===== config.mk =====
export PLATFORM = asap7
export DESIGN_NAME = l1_l2_arbiter
export DESIGN_NICKNAME = d
export VERILOG_FILES = /design/src/rtl/l1_l2_arbiter.sv
export SDC_FILE = /design/constraint.sdc
export NUM_CORES = 1
export LEC_CHECK = 0
export ABC_AREA = 1
export BUFFER_PORTS_ARGS = -buffer_cell BUFx4_ASAP7_75t_R
export CORE_AREA = 1 1 38.4 38.6
export CORNER = BC
export CTS_BUF_LIST = BUFx8_ASAP7_75t_R BUFx16f_ASAP7_75t_R
export DETAILED_ROUTE_END_ITERATION = 7
export DIE_AREA = 0 0 39.4 39.6
export PLACE_DENSITY = 0.54
export SLEW_MARGIN = 20
export SYNTH_ARGS = -nofsm -noshare
export SYNTH_HDL_FRONTEND = slang
export SYNTH_SLANG_ARGS = --single-unit

===== constraint.sdc =====
# times in ps, capacitances in fF
create_clock -name clk -period 485 [get_ports clk]
set_clock_uncertainty 15 [all_clocks]
set_input_delay 97 -clock clk [delete_from_list [all_inputs] [get_ports clk]]
set_output_delay 97 -clock clk [all_outputs]
set_load 0.5 [all_outputs]

===== src/rtl/l1_l2_arbiter.sv =====
// l1_l2_arbiter: shares a single L2 port between the L1I refill path and the
// L1D refill/writeback paths. One transaction is outstanding at a time; the
// winner's address (and writeback data) is captured at grant, and the L2 side
// is driven only from those registers until L2 signals completion.
//
// state | meaning
// IDLE  | no grant; arbitrate when flush is low
// G_I   | L1I refill in flight
// G_DR  | L1D refill in flight
// G_DW  | L1D writeback in flight
module l1_l2_arbiter (
    input  logic         clk,
    input  logic         nrst,
    input  logic         read_L1I_L2,
    input  logic [20:0]  tag_L1I_L2,
    input  logic [4:0]   index_L1I_L2,
    input  logic         read_L1D_L2,
    input  logic [20:0]  tag_L1D_L2,
    input  logic [4:0]   index_L1D_L2,
    input  logic         write_L1D_L2,
    input  logic [20:0]  write_tag_L1D_L2,
    input  logic [4:0]   write_index_L1D_L2,
    input  logic [511:0] write_data_L1D_L2,
    input  logic         flush,
    input  logic         ready_L2_L1,
    output logic         read_L1_L2,
    output logic         write_L1_L2,
    output logic [20:0]  tag_L1_L2,
    output logic [4:0]   index_L1_L2,
    output logic [511:0] write_data_L1_L2,
    output logic         ready_L2_L1I,
    output logic         ready_L2_L1D,
    output logic         busy,
    output logic [1:0]   grant_o
);

    // Encodings chosen to equal grant_o so the state can be reported directly.
    typedef enum logic [1:0] {
        IDLE = 2'b00,
        G_I  = 2'b01,
        G_DR = 2'b10,
        G_DW = 2'b11
    } state_t;

    state_t         state_q, state_d;
    logic           rr_q, rr_d;        // 0: favour L1I, 1: favour L1D
    logic [20:0]    tag_q, tag_d;
    logic [4:0]     index_q, index_d;
    logic [511:0]   wdata_q, wdata_d;

    // Arbitration, address capture and completion handling.
    always_comb begin
        state_d = state_q;
        rr_d    = rr_q;
        tag_d   = tag_q;
        index_d = index_q;
        wdata_d = wdata_q;
        case (state_q)
            IDLE: begin
                if (!flush) begin
                    if (write_L1D_L2) begin
                        state_d = G_DW;
                        tag_d   = write_tag_L1D_L2;
                        index_d = write_index_L1D_L2;
                        wdata_d = write_data_L1D_L2;
                    end else if (read_L1D_L2 && (!read_L1I_L2 || rr_q)) begin
                        state_d = G_DR;
                        tag_d   = tag_L1D_L2;
                        index_d = index_L1D_L2;
                    end else if (read_L1I_L2) begin
                        state_d = G_I;
                        tag_d   = tag_L1I_L2;
                        index_d = index_L1I_L2;
                    end
                end
            end
            G_I: begin
                if (ready_L2_L1) begin
                    state_d = IDLE;
                    rr_d    = 1'b1;
                end
            end
            G_DR: begin
                if (ready_L2_L1) begin
                    state_d = IDLE;
                    rr_d    = 1'b0;
                end
            end
            G_DW: begin
                // Writebacks do not move the read round-robin pointer.
                if (ready_L2_L1) begin
                    state_d = IDLE;
                end
            end
            default: state_d = IDLE;
        endcase
    end

    // State, pointer and captured request registers.
    always_ff @(posedge clk or negedge nrst) begin
        if (!nrst) begin
            state_q <= IDLE;
            rr_q    <= 1'b0;
            tag_q   <= '0;
            index_q <= '0;
            wdata_q <= '0;
        end else begin
            state_q <= state_d;
            rr_q    <= rr_d;
            tag_q   <= tag_d;
            index_q <= index_d;
            wdata_q <= wdata_d;
        end
    end

    assign read_L1_L2       = (state_q == G_I) || (state_q == G_DR);
    assign write_L1_L2      = (state_q == G_DW);
    assign tag_L1_L2        = tag_q;
    assign index_L1_L2      = index_q;
    assign write_data_L1_L2 = wdata_q;
    assign ready_L2_L1I     = ready_L2_L1 && (state_q == G_I);
    assign ready_L2_L1D     = ready_L2_L1 && ((state_q == G_DR) || (state_q == G_DW));
    assign busy             = (state_q != IDLE);
    assign grant_o          = state_q;

endmodule


==> results of run 1 <==
==> worst register-to-register path, stage by stage (launching register included) <==
cell,delay [ps]
DFFASRHQNx1,67
AND2x4,28
NAND2x2,12
NOR2x2,31
BUFx6f,35
BUFx6f,61
NOR2x1,23
AO21x1,13
==> registers in the layout, indices dropped and copies added (netlist names) <==
name / cells
index_L1_L2: 5
tag_L1_L2: 21
rr_q: 1
write_data_L1_L2: 512
grant_o: 2
==> power by group <==
group	total (mW)	switching, mW	internal, mW
Clock	1.28	0.659	0.626
Combinational	4.06	1.54	2.51
Sequential	3.50	0.643	2.85
Total	8.84	2.85	5.99
==> layout by cell type, fill, tap and decap left out <==
cell and instances:
BUFx16f 30, INVx3 5, TIEHIx1 541, BUFx2 2, XOR2x2 1, BUFx8 6
AND2x4 1, BUFx4 1140, AND3x1 26, CKINVDCx10 1, INVx2 6, AND2x2 2
BUFx6f 18, NOR2x2 1, OAI21x1 53, NAND3x1 1, BUFx3 47, NAND2x1 80
NAND3x2 1, BUFx12 1, NAND2x2 2, CKINVDCx6p67 2, CKINVDCx5p33 1, NOR2x1 516
INVx5 8, INVx1 572, AO21x1 515, DFFASRHQNx1 541, AOI21x1 3
==> per-layer routing <==
layer,vias to the layer above,global-route usage [%]
M4,662,7.21
M6,0,0
M1,10000,-
M2,15000,19.8
M5,8,5.08
M3,2219,14.9
M7,-,0
==> per-stage QoR <==
step | total power [mW] | utilization (%) | setup WS, ps | hold WS, ps
2_1_floorplan | 5.47 | - | 230 | 31.5
3_5_place_dp | 7.62 | 35.5 | 153 | 33.0
3_3_place_gp | 7.61 | 35.5 | 152 | 33.0
6_report | 8.84 | 36.5 | 165 | 7.73
5_1_grt | 9.17 | 36.5 | 154 | 1.59
4_1_cts | 8.91 | 36.5 | 155 | 0.0361
==> final timing paths <==
| kind | from | to | slack, ps | cells after the start |
|---|---|---|---|---|
| setup reg to reg | grant_o[1] | write_data_L1_L2[454] | 183 | 7 |
| setup / recovery | grant_o[1] | read_L1_L2 | 165 | 2 |
| min in group clk | write_data_L1D_L2[324] | write_data_L1_L2[324] | 12 | 2 |
| hold reg to reg | tag_L1_L2[7] | tag_L1_L2[7] | 34 | 3 |
| max in group asynchronous | nrst | write_data_L1_L2[232] | 268 | 4 |
| hold / removal | nrst | write_data_L1_L2[80] | 8 | 2 |
==> repair_timing <==
action	CTS	global route
hold buffers	2	0
resized for setup	0	0
endpoints found under the hold margin	39	0
setup endpoints to repair	0	0
==> cells by family after synthesis <==
group           Yosys count
other cells               1
compound gates          571
simple gates            630
buf+inv                 701
flops                   541
xor+xnor                  1
==> final cells by class <==
cell class / count / area, sq um / area share [%]
tie cells: 541 / 23.7 / 4.66
multi-input cells: 1202 / 107 / 21.1
inverters: 572 / 25.0 / 4.93
well taps: 346 / 10.1 / 1.99
repair buffers: 1210 / 124 / 24.4
flip-flops and latches: 541 / 205 / 40.3
clock buffers: 34 / 10.0 / 1.97
clock inverters: 23 / 2.87 / 0.565
==> impl_metrics.py, run 1 <==
metrics = {
    "status": {
        "status": "complete, no violations",
    },
    "timing": {
        "fmax_mhz": 3130,
        "fin_tns_setup_ps": 0,
        "tightest_slew_ps": 165,
        "finalCritPeriodShare_pct": 66.0,
        "setup_viol": 0,
        "slew_violations": 0,
        "hold_viol_final": 0,
        "period_minus_slack_ps": 320,
        "max-slew-margin-rel_pct": 48.4,
        "rsz0062_at_grt": "no",
    },
    "yosys": {
        "async_reset_ff_share_pct": 100,
        "synth.most_common_cell": "INVx1",
        "ys_top_cells_by_area": "DFFASRHQNx1, NOR2x1, AO21x1",
        "seq_area_frac_synth_pct": 59.0,
        "synth-seq-cells": 541,
        "synth_commonest_cells": "INVx1, DFFASRHQNx1, NOR2x1, AO21x1, BUFx2",
        "synth_warnings": 1,
        "dominantRegCellSynth": "DFFASRHQNx1",
        "synth_cells": 2445,
        "syn_area_sq_um": 348,
        "synth_top_area_share_pct": 59.0,
        "synth_compound_area_share_pct": 14.8,
        "post_synth_num_cell_types": 21,
        "synthXorXnorAreaFrac_pct": 0.0461,
        "yosys.area.top_type": "DFFASRHQNx1",
        "yosys.area_share.simple_pct": 16.0,
        "avgSynthCellArea_sq_um": 0.142,
        "synth_comb_area_leader": "simple AND/OR/NAND/NOR gates",
        "synthAdderAreaFrac_pct": 0,
    },
    "die": {
        "fp.dieH_um": 39.6,
        "die_x_um": 39.4,
        "rows": 138,
        "io_pins": 1142,
        "start_util_pct": 25.0,
        "coreArea_sq_um": 1390,
        "die-area_sq_um": 1560,
    },
    "clocking": {
        "postCtsSetupBuffers": 0,
        "clk_latency_ps": 83,
        "cts_tree": "done",
        "clock_path_buffers": 3,
        "cts_root_buf": "BUFx8",
        "cts.sinks": 541,
        "numCtsBuffers": 31,
        "path_clk_slew_ps": 16,
        "htree_levels": 1,
    },
    "hold_path": {
        "hold_path_class": "in2async",
    },
    "critical_path": {
        "critPathLaunchType": "register",
        "critPathBufInv": 1,
        "endpoint_kind": "output pin",
        "crit_family": "flip-flops",
        "critPathKind": "reg2out",
        "crit_path_max_incr_delay_ps": 67,
        "cp_cell_sequence": "XOR2x2, BUFx4",
        "worstPathArrival_ps": 208,
        "path_max_fanout": 8,
        "crit_required_ps": 373,
        "critPathSlowestCell": "DFFASRHQNx1",
    },
    "drt": {
        "first_pass_iters": 4,
        "final_antenna_net_count": 0,
        "finalWirelength_mm": 12.5,
        "avgViaCountPerCell": 6.25,
        "wl_per_cell_um": 2.80,
        "remaining_drc_errors": 0,
        "drt-initial-drc-count": 631,
        "dr_wl_m4_mm": 2.29,
        "dr_total_vias": 27900,
        "wl_m3_mm": 4.72,
        "m2_length_mm": 4.28,
    },
    "run": {
        "maxCapViolCount": 0,
    },
    "power": {
        "cellLeakagePower_nw": 240,
        "p_per_area_nw_per_um2": 17400,
        "irDropWorstVdd_mv": 7.32,
    },
    "final_layout": {
        "final_cell_area_sq_um": 508,
        "drive_gt1_share_pct": 30.9,
        "final_net_count": 4696,
        "area_growth_pct": 46.2,
        "antenna_cells": 0,
        "fill_cells": 6927,
        "final_cells": 4469,
    },
    "placed_design": {
        "numPortBuffers": 1141,
        "placed_cells": 4408,
        "dp_hpwl_mm": 10.4,
        "gp_congestion": 0.591,
        "placed_cell_area_sq_um": 495,
    },
    "grt": {
        "grt_pass1_vias": 24900,
        "grt_pass1_wl_mm": 17.4,
        "overflow": 0,
        "gr-usage-all-layers_pct": 9.31,
        "grt_max_degree": 97,
    },
}
(Power assumes the default switching activity.)
==> run 2: changes to the inputs <==
- ABC_AREA: 1 -> 0
- CORE_AREA: 1 1 38.4 38.6 -> 1 1 38.5 38.7
- DIE_AREA: 0 0 39.4 39.6 -> 0 0 39.5 39.7
- PLACE_DENSITY: 0.54 -> 0.56
- clock period: 485 -> 260 ps (I/O delays scaled with it)
==> run 2 against run 1 <==
Net effect: flip-flop and latch count unchanged; non-clock buffer count up 1819; die area grew 0.51%; largest cell class is now buffers; the run now ends with negative setup slack unresolved; critical path type unchanged; critical endpoint unchanged.
==> impl_metrics.py, run 2 <==
metrics = {
    "status": {
        "status": "finished with violations",
        "violations": "negative setup slack",
    },
    "yosys": {
        "synth_commonest_cells": "INVx1, DFFASRHQNx1, NOR2x1, AO21x1, AO21x2",
        "dominantRegCellSynth": "DFFASRHQNx1",
        "synth_warnings": 1,
        "avgSynthCellArea_sq_um": 0.149,
        "syn_area_sq_um": 348,
        "synth_top_area_share_pct": 58.9,
        "ys_top_cells_by_area": "DFFASRHQNx1, NOR2x1, AO21x1",
        "synth.most_common_cell": "INVx1",
        "seq_area_frac_synth_pct": 58.9,
        "yosys.area.top_type": "DFFASRHQNx1",
        "async_reset_ff_share_pct": 100,
        "synth_cells": 2335,
        "synth-seq-cells": 541,
        "post_synth_num_cell_types": 26,
    },
    "critical_path": {
        "reg2reg_to": "write_data_L1_L2[352]",
        "worstSetupEndpoint": "read_L1_L2",
        "critPathLaunchType": "register",
        "critPathKind": "reg2out",
        "path_max_fanout": 6,
        "crit_required_ps": 193,
        "timing.rr.start": "grant_o[1]",
        "crit_start": "grant_o[1]",
        "cp_cell_sequence": "BUFx6f, XOR2x2, BUFx6f",
        "worstPathArrival_ps": 194,
        "cpMostUsedCell": "BUFx6f",
        "endpoint_kind": "output pin",
        "crit_path_max_incr_delay_ps": 49,
        "r2r_setup_slack_ps": 20,
        "rr_worst_depth": 6,
        "critPathSlowestCell": "DFFASRHQNx1",
    },
    "power": {
        "p_comb_share_pct": 52.0,
        "power.share.switching_pct": 30.0,
        "cellLeakagePower_nw": 320,
        "p_switching_mw": 5.63,
        "irDropWorstVdd_mv": 14.3,
        "p_per_area_nw_per_um2": 29300,
        "p_int_mw": 13.1,
        "seqPwrFrac_pct": 35.4,
        "clkPwrFrac_pct": 12.6,
    },
    "timing": {
        "tightest_slew_ps": 120,
        "rsz0062_at_grt": "yes",
        "max-slew-margin-rel_pct": 62.5,
        "setup_viol": 1,
        "finalCritPeriodShare_pct": 100,
        "slew_violations": 0,
        "setup_slack_ps": -0.818,
        "hold_viol_final": 0,
        "period_minus_slack_ps": 261,
        "fmax_mhz": 3830,
    },
    "drt": {
        "avgViaCountPerCell": 5.77,
        "finalWirelength_mm": 13.4,
        "final_antenna_net_count": 0,
        "drt-initial-drc-count": 760,
        "remaining_drc_errors": 0,
        "dr_total_vias": 35600,
        "first_pass_iters": 4,
        "wl_per_cell_um": 2.17,
    },
    "die": {
        "die-area_sq_um": 1570,
        "coreArea_sq_um": 1400,
        "io_pins": 1142,
        "rows": 139,
        "start_util_pct": 24.8,
        "die_x_um": 39.5,
        "fp.dieH_um": 39.7,
    },
    "hold_path": {
        "hold_path_class": "in2reg",
        "hold_start": "flush",
        "hold_depth": 4,
    },
    "grt": {
        "gr-usage-all-layers_pct": 9.39,
        "grt_pass1_wl_mm": 18.1,
        "grt_pass1_vias": 29200,
        "grt_max_degree": 63,
        "overflow": 0,
    },
    "final_layout": {
        "drive_gt1_share_pct": 57.9,
        "final_cell_area_sq_um": 639,
        "seq_area_sq_um": 205,
        "antenna_cells": 0,
        "final_cells": 6176,
        "layout_common_cells": "BUFx2, BUFx4, INVx1, DFFASRHQNx1, TIEHIx1",
        "final_net_count": 6403,
        "multiInputGateArea_sq_um": 105,
        "fill_cells": 6769,
        "final_common_cell": "BUFx2",
        "area_growth_pct": 83.7,
        "largest_register_ffs": 512,
    },
    "placed_design": {
        "dp_hpwl_mm": 9.92,
        "gp_congestion": 0.590,
        "placed_cell_area_sq_um": 495,
        "placed_cells": 4328,
        "numPortBuffers": 1141,
    },
    "clocking": {
        "numCtsBuffers": 30,
        "htree_levels": 1,
        "cts_tree": "done",
        "cts.sinks": 541,
        "clk_latency_ps": 86,
        "clock_path_buffers": 3,
        "path_clk_slew_ps": 22,
        "cts_root_buf": "BUFx8",
    },
    "run": {
        "maxCapViolCount": 0,
    },
}
## run 2: routing by layer
layer	GRT usage, %	wire [um]	vias up
M3	16.5	5890	2789
M5	3.44	700	4
M6	0	0	2
M4	7.24	2400	578
M1	-	-	13400
M7	0	3	-
M2	19.7	4420	18900
## run 2: worst max-delay path, delay by kind of cell (launching register included)
kind	cells	cell delay, ps
XOR/XNOR	1	26
buffers and inverters	2	32
flip-flops	1	49
## run 2: metrics by stage
| stage | setup slack [ps] | setup TNS (ps) | util (%) | total power, mW | hold slack (ps) |
|---|---|---|---|---|---|
| after floorplan | 57.8 | 0 | - | 10.3 | 20.1 |
| after global routing | -10.9 | -41.1 | 45.5 | 19.4 | -1.42 |
| after global placement | 22.2 | 0 | 35.3 | 14.3 | 28.7 |
| after detailed placement | 19.0 | 0 | 35.3 | 14.3 | 28.3 |
| after CTS | -7.33 | -23.6 | 40.7 | 17.8 | -38.2 |
| final | -0.818 | -0.818 | 45.5 | 18.8 | 4.12 |
## run 2: repair_timing
action,4_1_cts,5_1_grt
pin swaps,2,0
endpoints found under the setup margin,4,5
hold buffers,880,907
endpoints found under the hold margin,768,365
setup buffers,4,1
resized for setup,16,0
## run 2: power by group through the flow
| stage | Sequential, mW | Clock (mW) | Combinational, mW |
|---|---|---|---|
| floorplan | 6.52 | 0 | 3.76 |
| global placement | 6.70 | 0 | 7.56 |
| detailed placement | 6.68 | 0 | 7.60 |
| CTS | 6.63 | 2.41 | 8.74 |
| global route | 6.72 | 2.49 | 10.2 |
| finish | 6.63 | 2.37 | 9.75 |
## run 2: final cells by class
cell class	instances	share of cell area, %
repair buffers	3029	40.6
well taps	348	1.59
clock buffers	37	1.65
flip-flops and latches	541	32.1
multi-input cells	1120	16.4
inverters	543	3.72
tie cells	541	3.70
clock inverters	17	0.192
## run 2: worst min path at each step
stage / to / slack, ps
6_report: grant_o[1] / 4
4_1_cts: write_data_L1_L2[328] / -38
5_1_grt: grant_o[1] / -1
2_1_floorplan: grant_o[0] / 20
3_5_place_dp: rr_q / 28
3_3_place_gp: rr_q / 29
## run 2: cell families (layout without fill, tap and decap cells)
logic type,count (synthesis),count (layout),share of synthesized area [%]
compound gates,582,582,16.5
buf+inv,673,3626,10.9
flops,541,541,58.9
simple gates,537,537,13.5
xor+xnor,1,1,0.0461
other cells,1,541,0.0126
==> run 3: changes to the inputs <==
==> constraint.sdc (replaced) <==
# times in ps, capacitances in fF
create_clock -name clk -period 260 [get_ports clk]
set_clock_uncertainty 15 [all_clocks]
set_input_delay 13 -clock clk [delete_from_list [all_inputs] [get_ports clk]]
set_output_delay 13 -clock clk [all_outputs]
set_load 0.5 [all_outputs]
==> run 3 against run 2 <==
Net effect: the run ends with negative hold slack unresolved; maximum frequency grew 11%; global-route usage is essentially flat; power shrank 2.0%; final cell count grew 2.0%; setup slack gained 25 ps; routed wire length grew 2.7%; design area grew 1.1%; sequential power is essentially flat; clock-buffer cell count shrank 2; first-iteration DRC count grew 7.6%.
==> impl_metrics.py, run 3 (synthesis results as in run 2) <==
metrics = {
    "status": {
        "status": "finished with violations",
        "violations": "negative hold slack",
    },
    "critical_path": {
        "cpMostUsedCell": "BUFx6f",
        "critPathBufInv": 4,
        "critPathSlowestCell": "DFFASRHQNx1",
        "crit_family": "buffers and inverters",
        "critPathKind": "reg2reg",
        "crit_path_max_incr_delay_ps": 45,
        "cp_cell_sequence": "AND4x2, BUFx6f, BUFx6f, BUFx6f, NOR2x1, AO21x1, BUFx2",
        "critPathLaunchType": "register",
        "crit_required_ps": 324,
        "worstPathArrival_ps": 300,
        "endpoint_kind": "register",
        "path_max_fanout": 41,
    },
    "power": {
        "p_per_area_nw_per_um2": 28400,
        "irDropWorstVdd_mv": 14.4,
        "total_power_mw": 18.4,
        "cellLeakagePower_nw": 322,
    },
    "drt": {
        "avgViaCountPerCell": 5.80,
        "wl_per_cell_um": 2.19,
        "final_antenna_net_count": 0,
        "remaining_drc_errors": 0,
        "finalWirelength_mm": 13.8,
        "drt-initial-drc-count": 818,
        "dr_total_vias": 36500,
        "first_pass_iters": 4,
    },
    "timing": {
        "slew_violations": 0,
        "finalCritPeriodShare_pct": 90.6,
        "fin_tns_setup_ps": 0,
        "hold_viol_final": 437,
        "rsz0062_at_grt": "no",
        "max-slew-margin-rel_pct": 31.9,
        "setup_slack_ps": 24.5,
        "fmax_mhz": 4250,
        "setup_viol": 0,
        "tightest_slew_ps": 218,
        "hold_slack_ps": -50.0,
        "period_minus_slack_ps": 236,
    },
    "placed_design": {
        "place_ws_ps": 48.5,
        "placed_cells": 4317,
        "gp_congestion": 0.592,
        "dp_hpwl_mm": 9.93,
        "numPortBuffers": 1141,
        "placed_cell_area_sq_um": 493,
    },
    "grt": {
        "grt_pass1_vias": 29100,
        "grt_max_degree": 71,
        "overflow": 0,
        "grt_pass1_wl_mm": 18.1,
        "gr-usage-all-layers_pct": 9.39,
    },
    "final_layout": {
        "largest_register_ffs": 512,
        "fin_util_pct": 46.0,
        "final_cell_area_sq_um": 646,
        "final_net_count": 6524,
        "seq_area_sq_um": 205,
        "final_cells": 6298,
        "antenna_cells": 0,
        "layout_common_cells": "BUFx2, BUFx4, INVx1",
        "area_growth_pct": 85.6,
        "drive_gt1_share_pct": 58.6,
        "final_common_cell": "BUFx2",
        "fill_cells": 6653,
        "multiInputGateArea_sq_um": 105,
    },
    "die": {
        "start_util_pct": 24.8,
        "fp.dieH_um": 39.7,
        "die-area_sq_um": 1570,
        "coreArea_sq_um": 1400,
        "io_pins": 1142,
        "rows": 139,
        "die_x_um": 39.5,
    },
    "clocking": {
        "cts_root_buf": "BUFx8",
        "numCtsBuffers": 31,
        "cts_tree": "done",
        "clk_latency_ps": 82,
        "clock_path_buffers": 3,
        "postCtsSetupBuffers": 0,
        "htree_levels": 1,
        "path_clk_slew_ps": 15,
        "cts.sinks": 541,
    },
    "run": {
        "maxCapViolCount": 0,
    },
    "hold_path": {
        "hold_path_class": "in2reg",
    },
}
[run 3: cell types whose count changed in the layout (fill, tap and decap cells not counted), moves of 2 or more]
cell    before   now
BUFx2     1787  1924
BUFx24       2     0
BUFx3       51    46
BUFx4     1135  1140
BUFx4f       2     0
BUFx6f      49    37
INVx1      541   549
INVx2        7     3
INVx3        9     5
INVx4        1     3
[run 3: area by class of cell]
class,instances,area share [%]
Tie cell,541,3.66
Sequential cell,541,31.8
Multi-Input combinational cell,1120,16.2
Tap cell,348,1.57
Timing Repair Buffer,3149,41.3
Clock buffer,35,1.58
Inverter,543,3.68
Clock inverter,21,0.282
[run 3: power by group]
group | total, mW | switching [mW] | internal (mW) | leakage (nW)
Sequential | 6.64 | 1.24 | 5.40 | 62.2
Combinational | 9.35 | 3.14 | 6.22 | 249
Clock | 2.38 | 1.20 | 1.18 | 11.4
Total | 18.4 | 5.58 | 12.8 | 322
[run 3: worst register-to-register path, stage delays in order (launching register included)]
cell and delay, ps:
DFFASRHQNx1 45, AND4x2 31, BUFx6f 17, BUFx6f 23, BUFx6f 37, NOR2x1 33, AO21x1 18, BUFx2 14
[run 3: per-layer routing]
metal | track usage, % | routed length [um] | up-vias
M7 | 0 | 0 | -
M6 | 0 | 7 | 0
M5 | 2.98 | 681 | 12
M4 | 7.28 | 2530 | 628
M3 | 16.7 | 6150 | 2972
M2 | 19.8 | 4410 | 19300
M1 | - | - | 13700
[run 3: what timing repair did]
action / CTS / global route
setup endpoints to repair: 0 / 0
hold endpoints to repair: 1082 / 540
hold buffers: 875 / 1050
[run 3: worst paths after layout]
check | startpoint | endpoint | slack [ps] | cells past startpoint
hold / removal | tag_L1D_L2[20] | tag_L1_L2[20] | -50 | 3
max in group asynchronous | nrst | write_data_L1_L2[49] | 61 | 9
min in group asynchronous | nrst | write_data_L1_L2[267] | 21 | 8
setup reg to reg | grant_o[0] | write_data_L1_L2[30] | 24 | 7
setup / recovery | grant_o[0] | write_data_L1_L2[30] | 24 | 7
hold reg to reg | rr_q | rr_q | 30 | 1
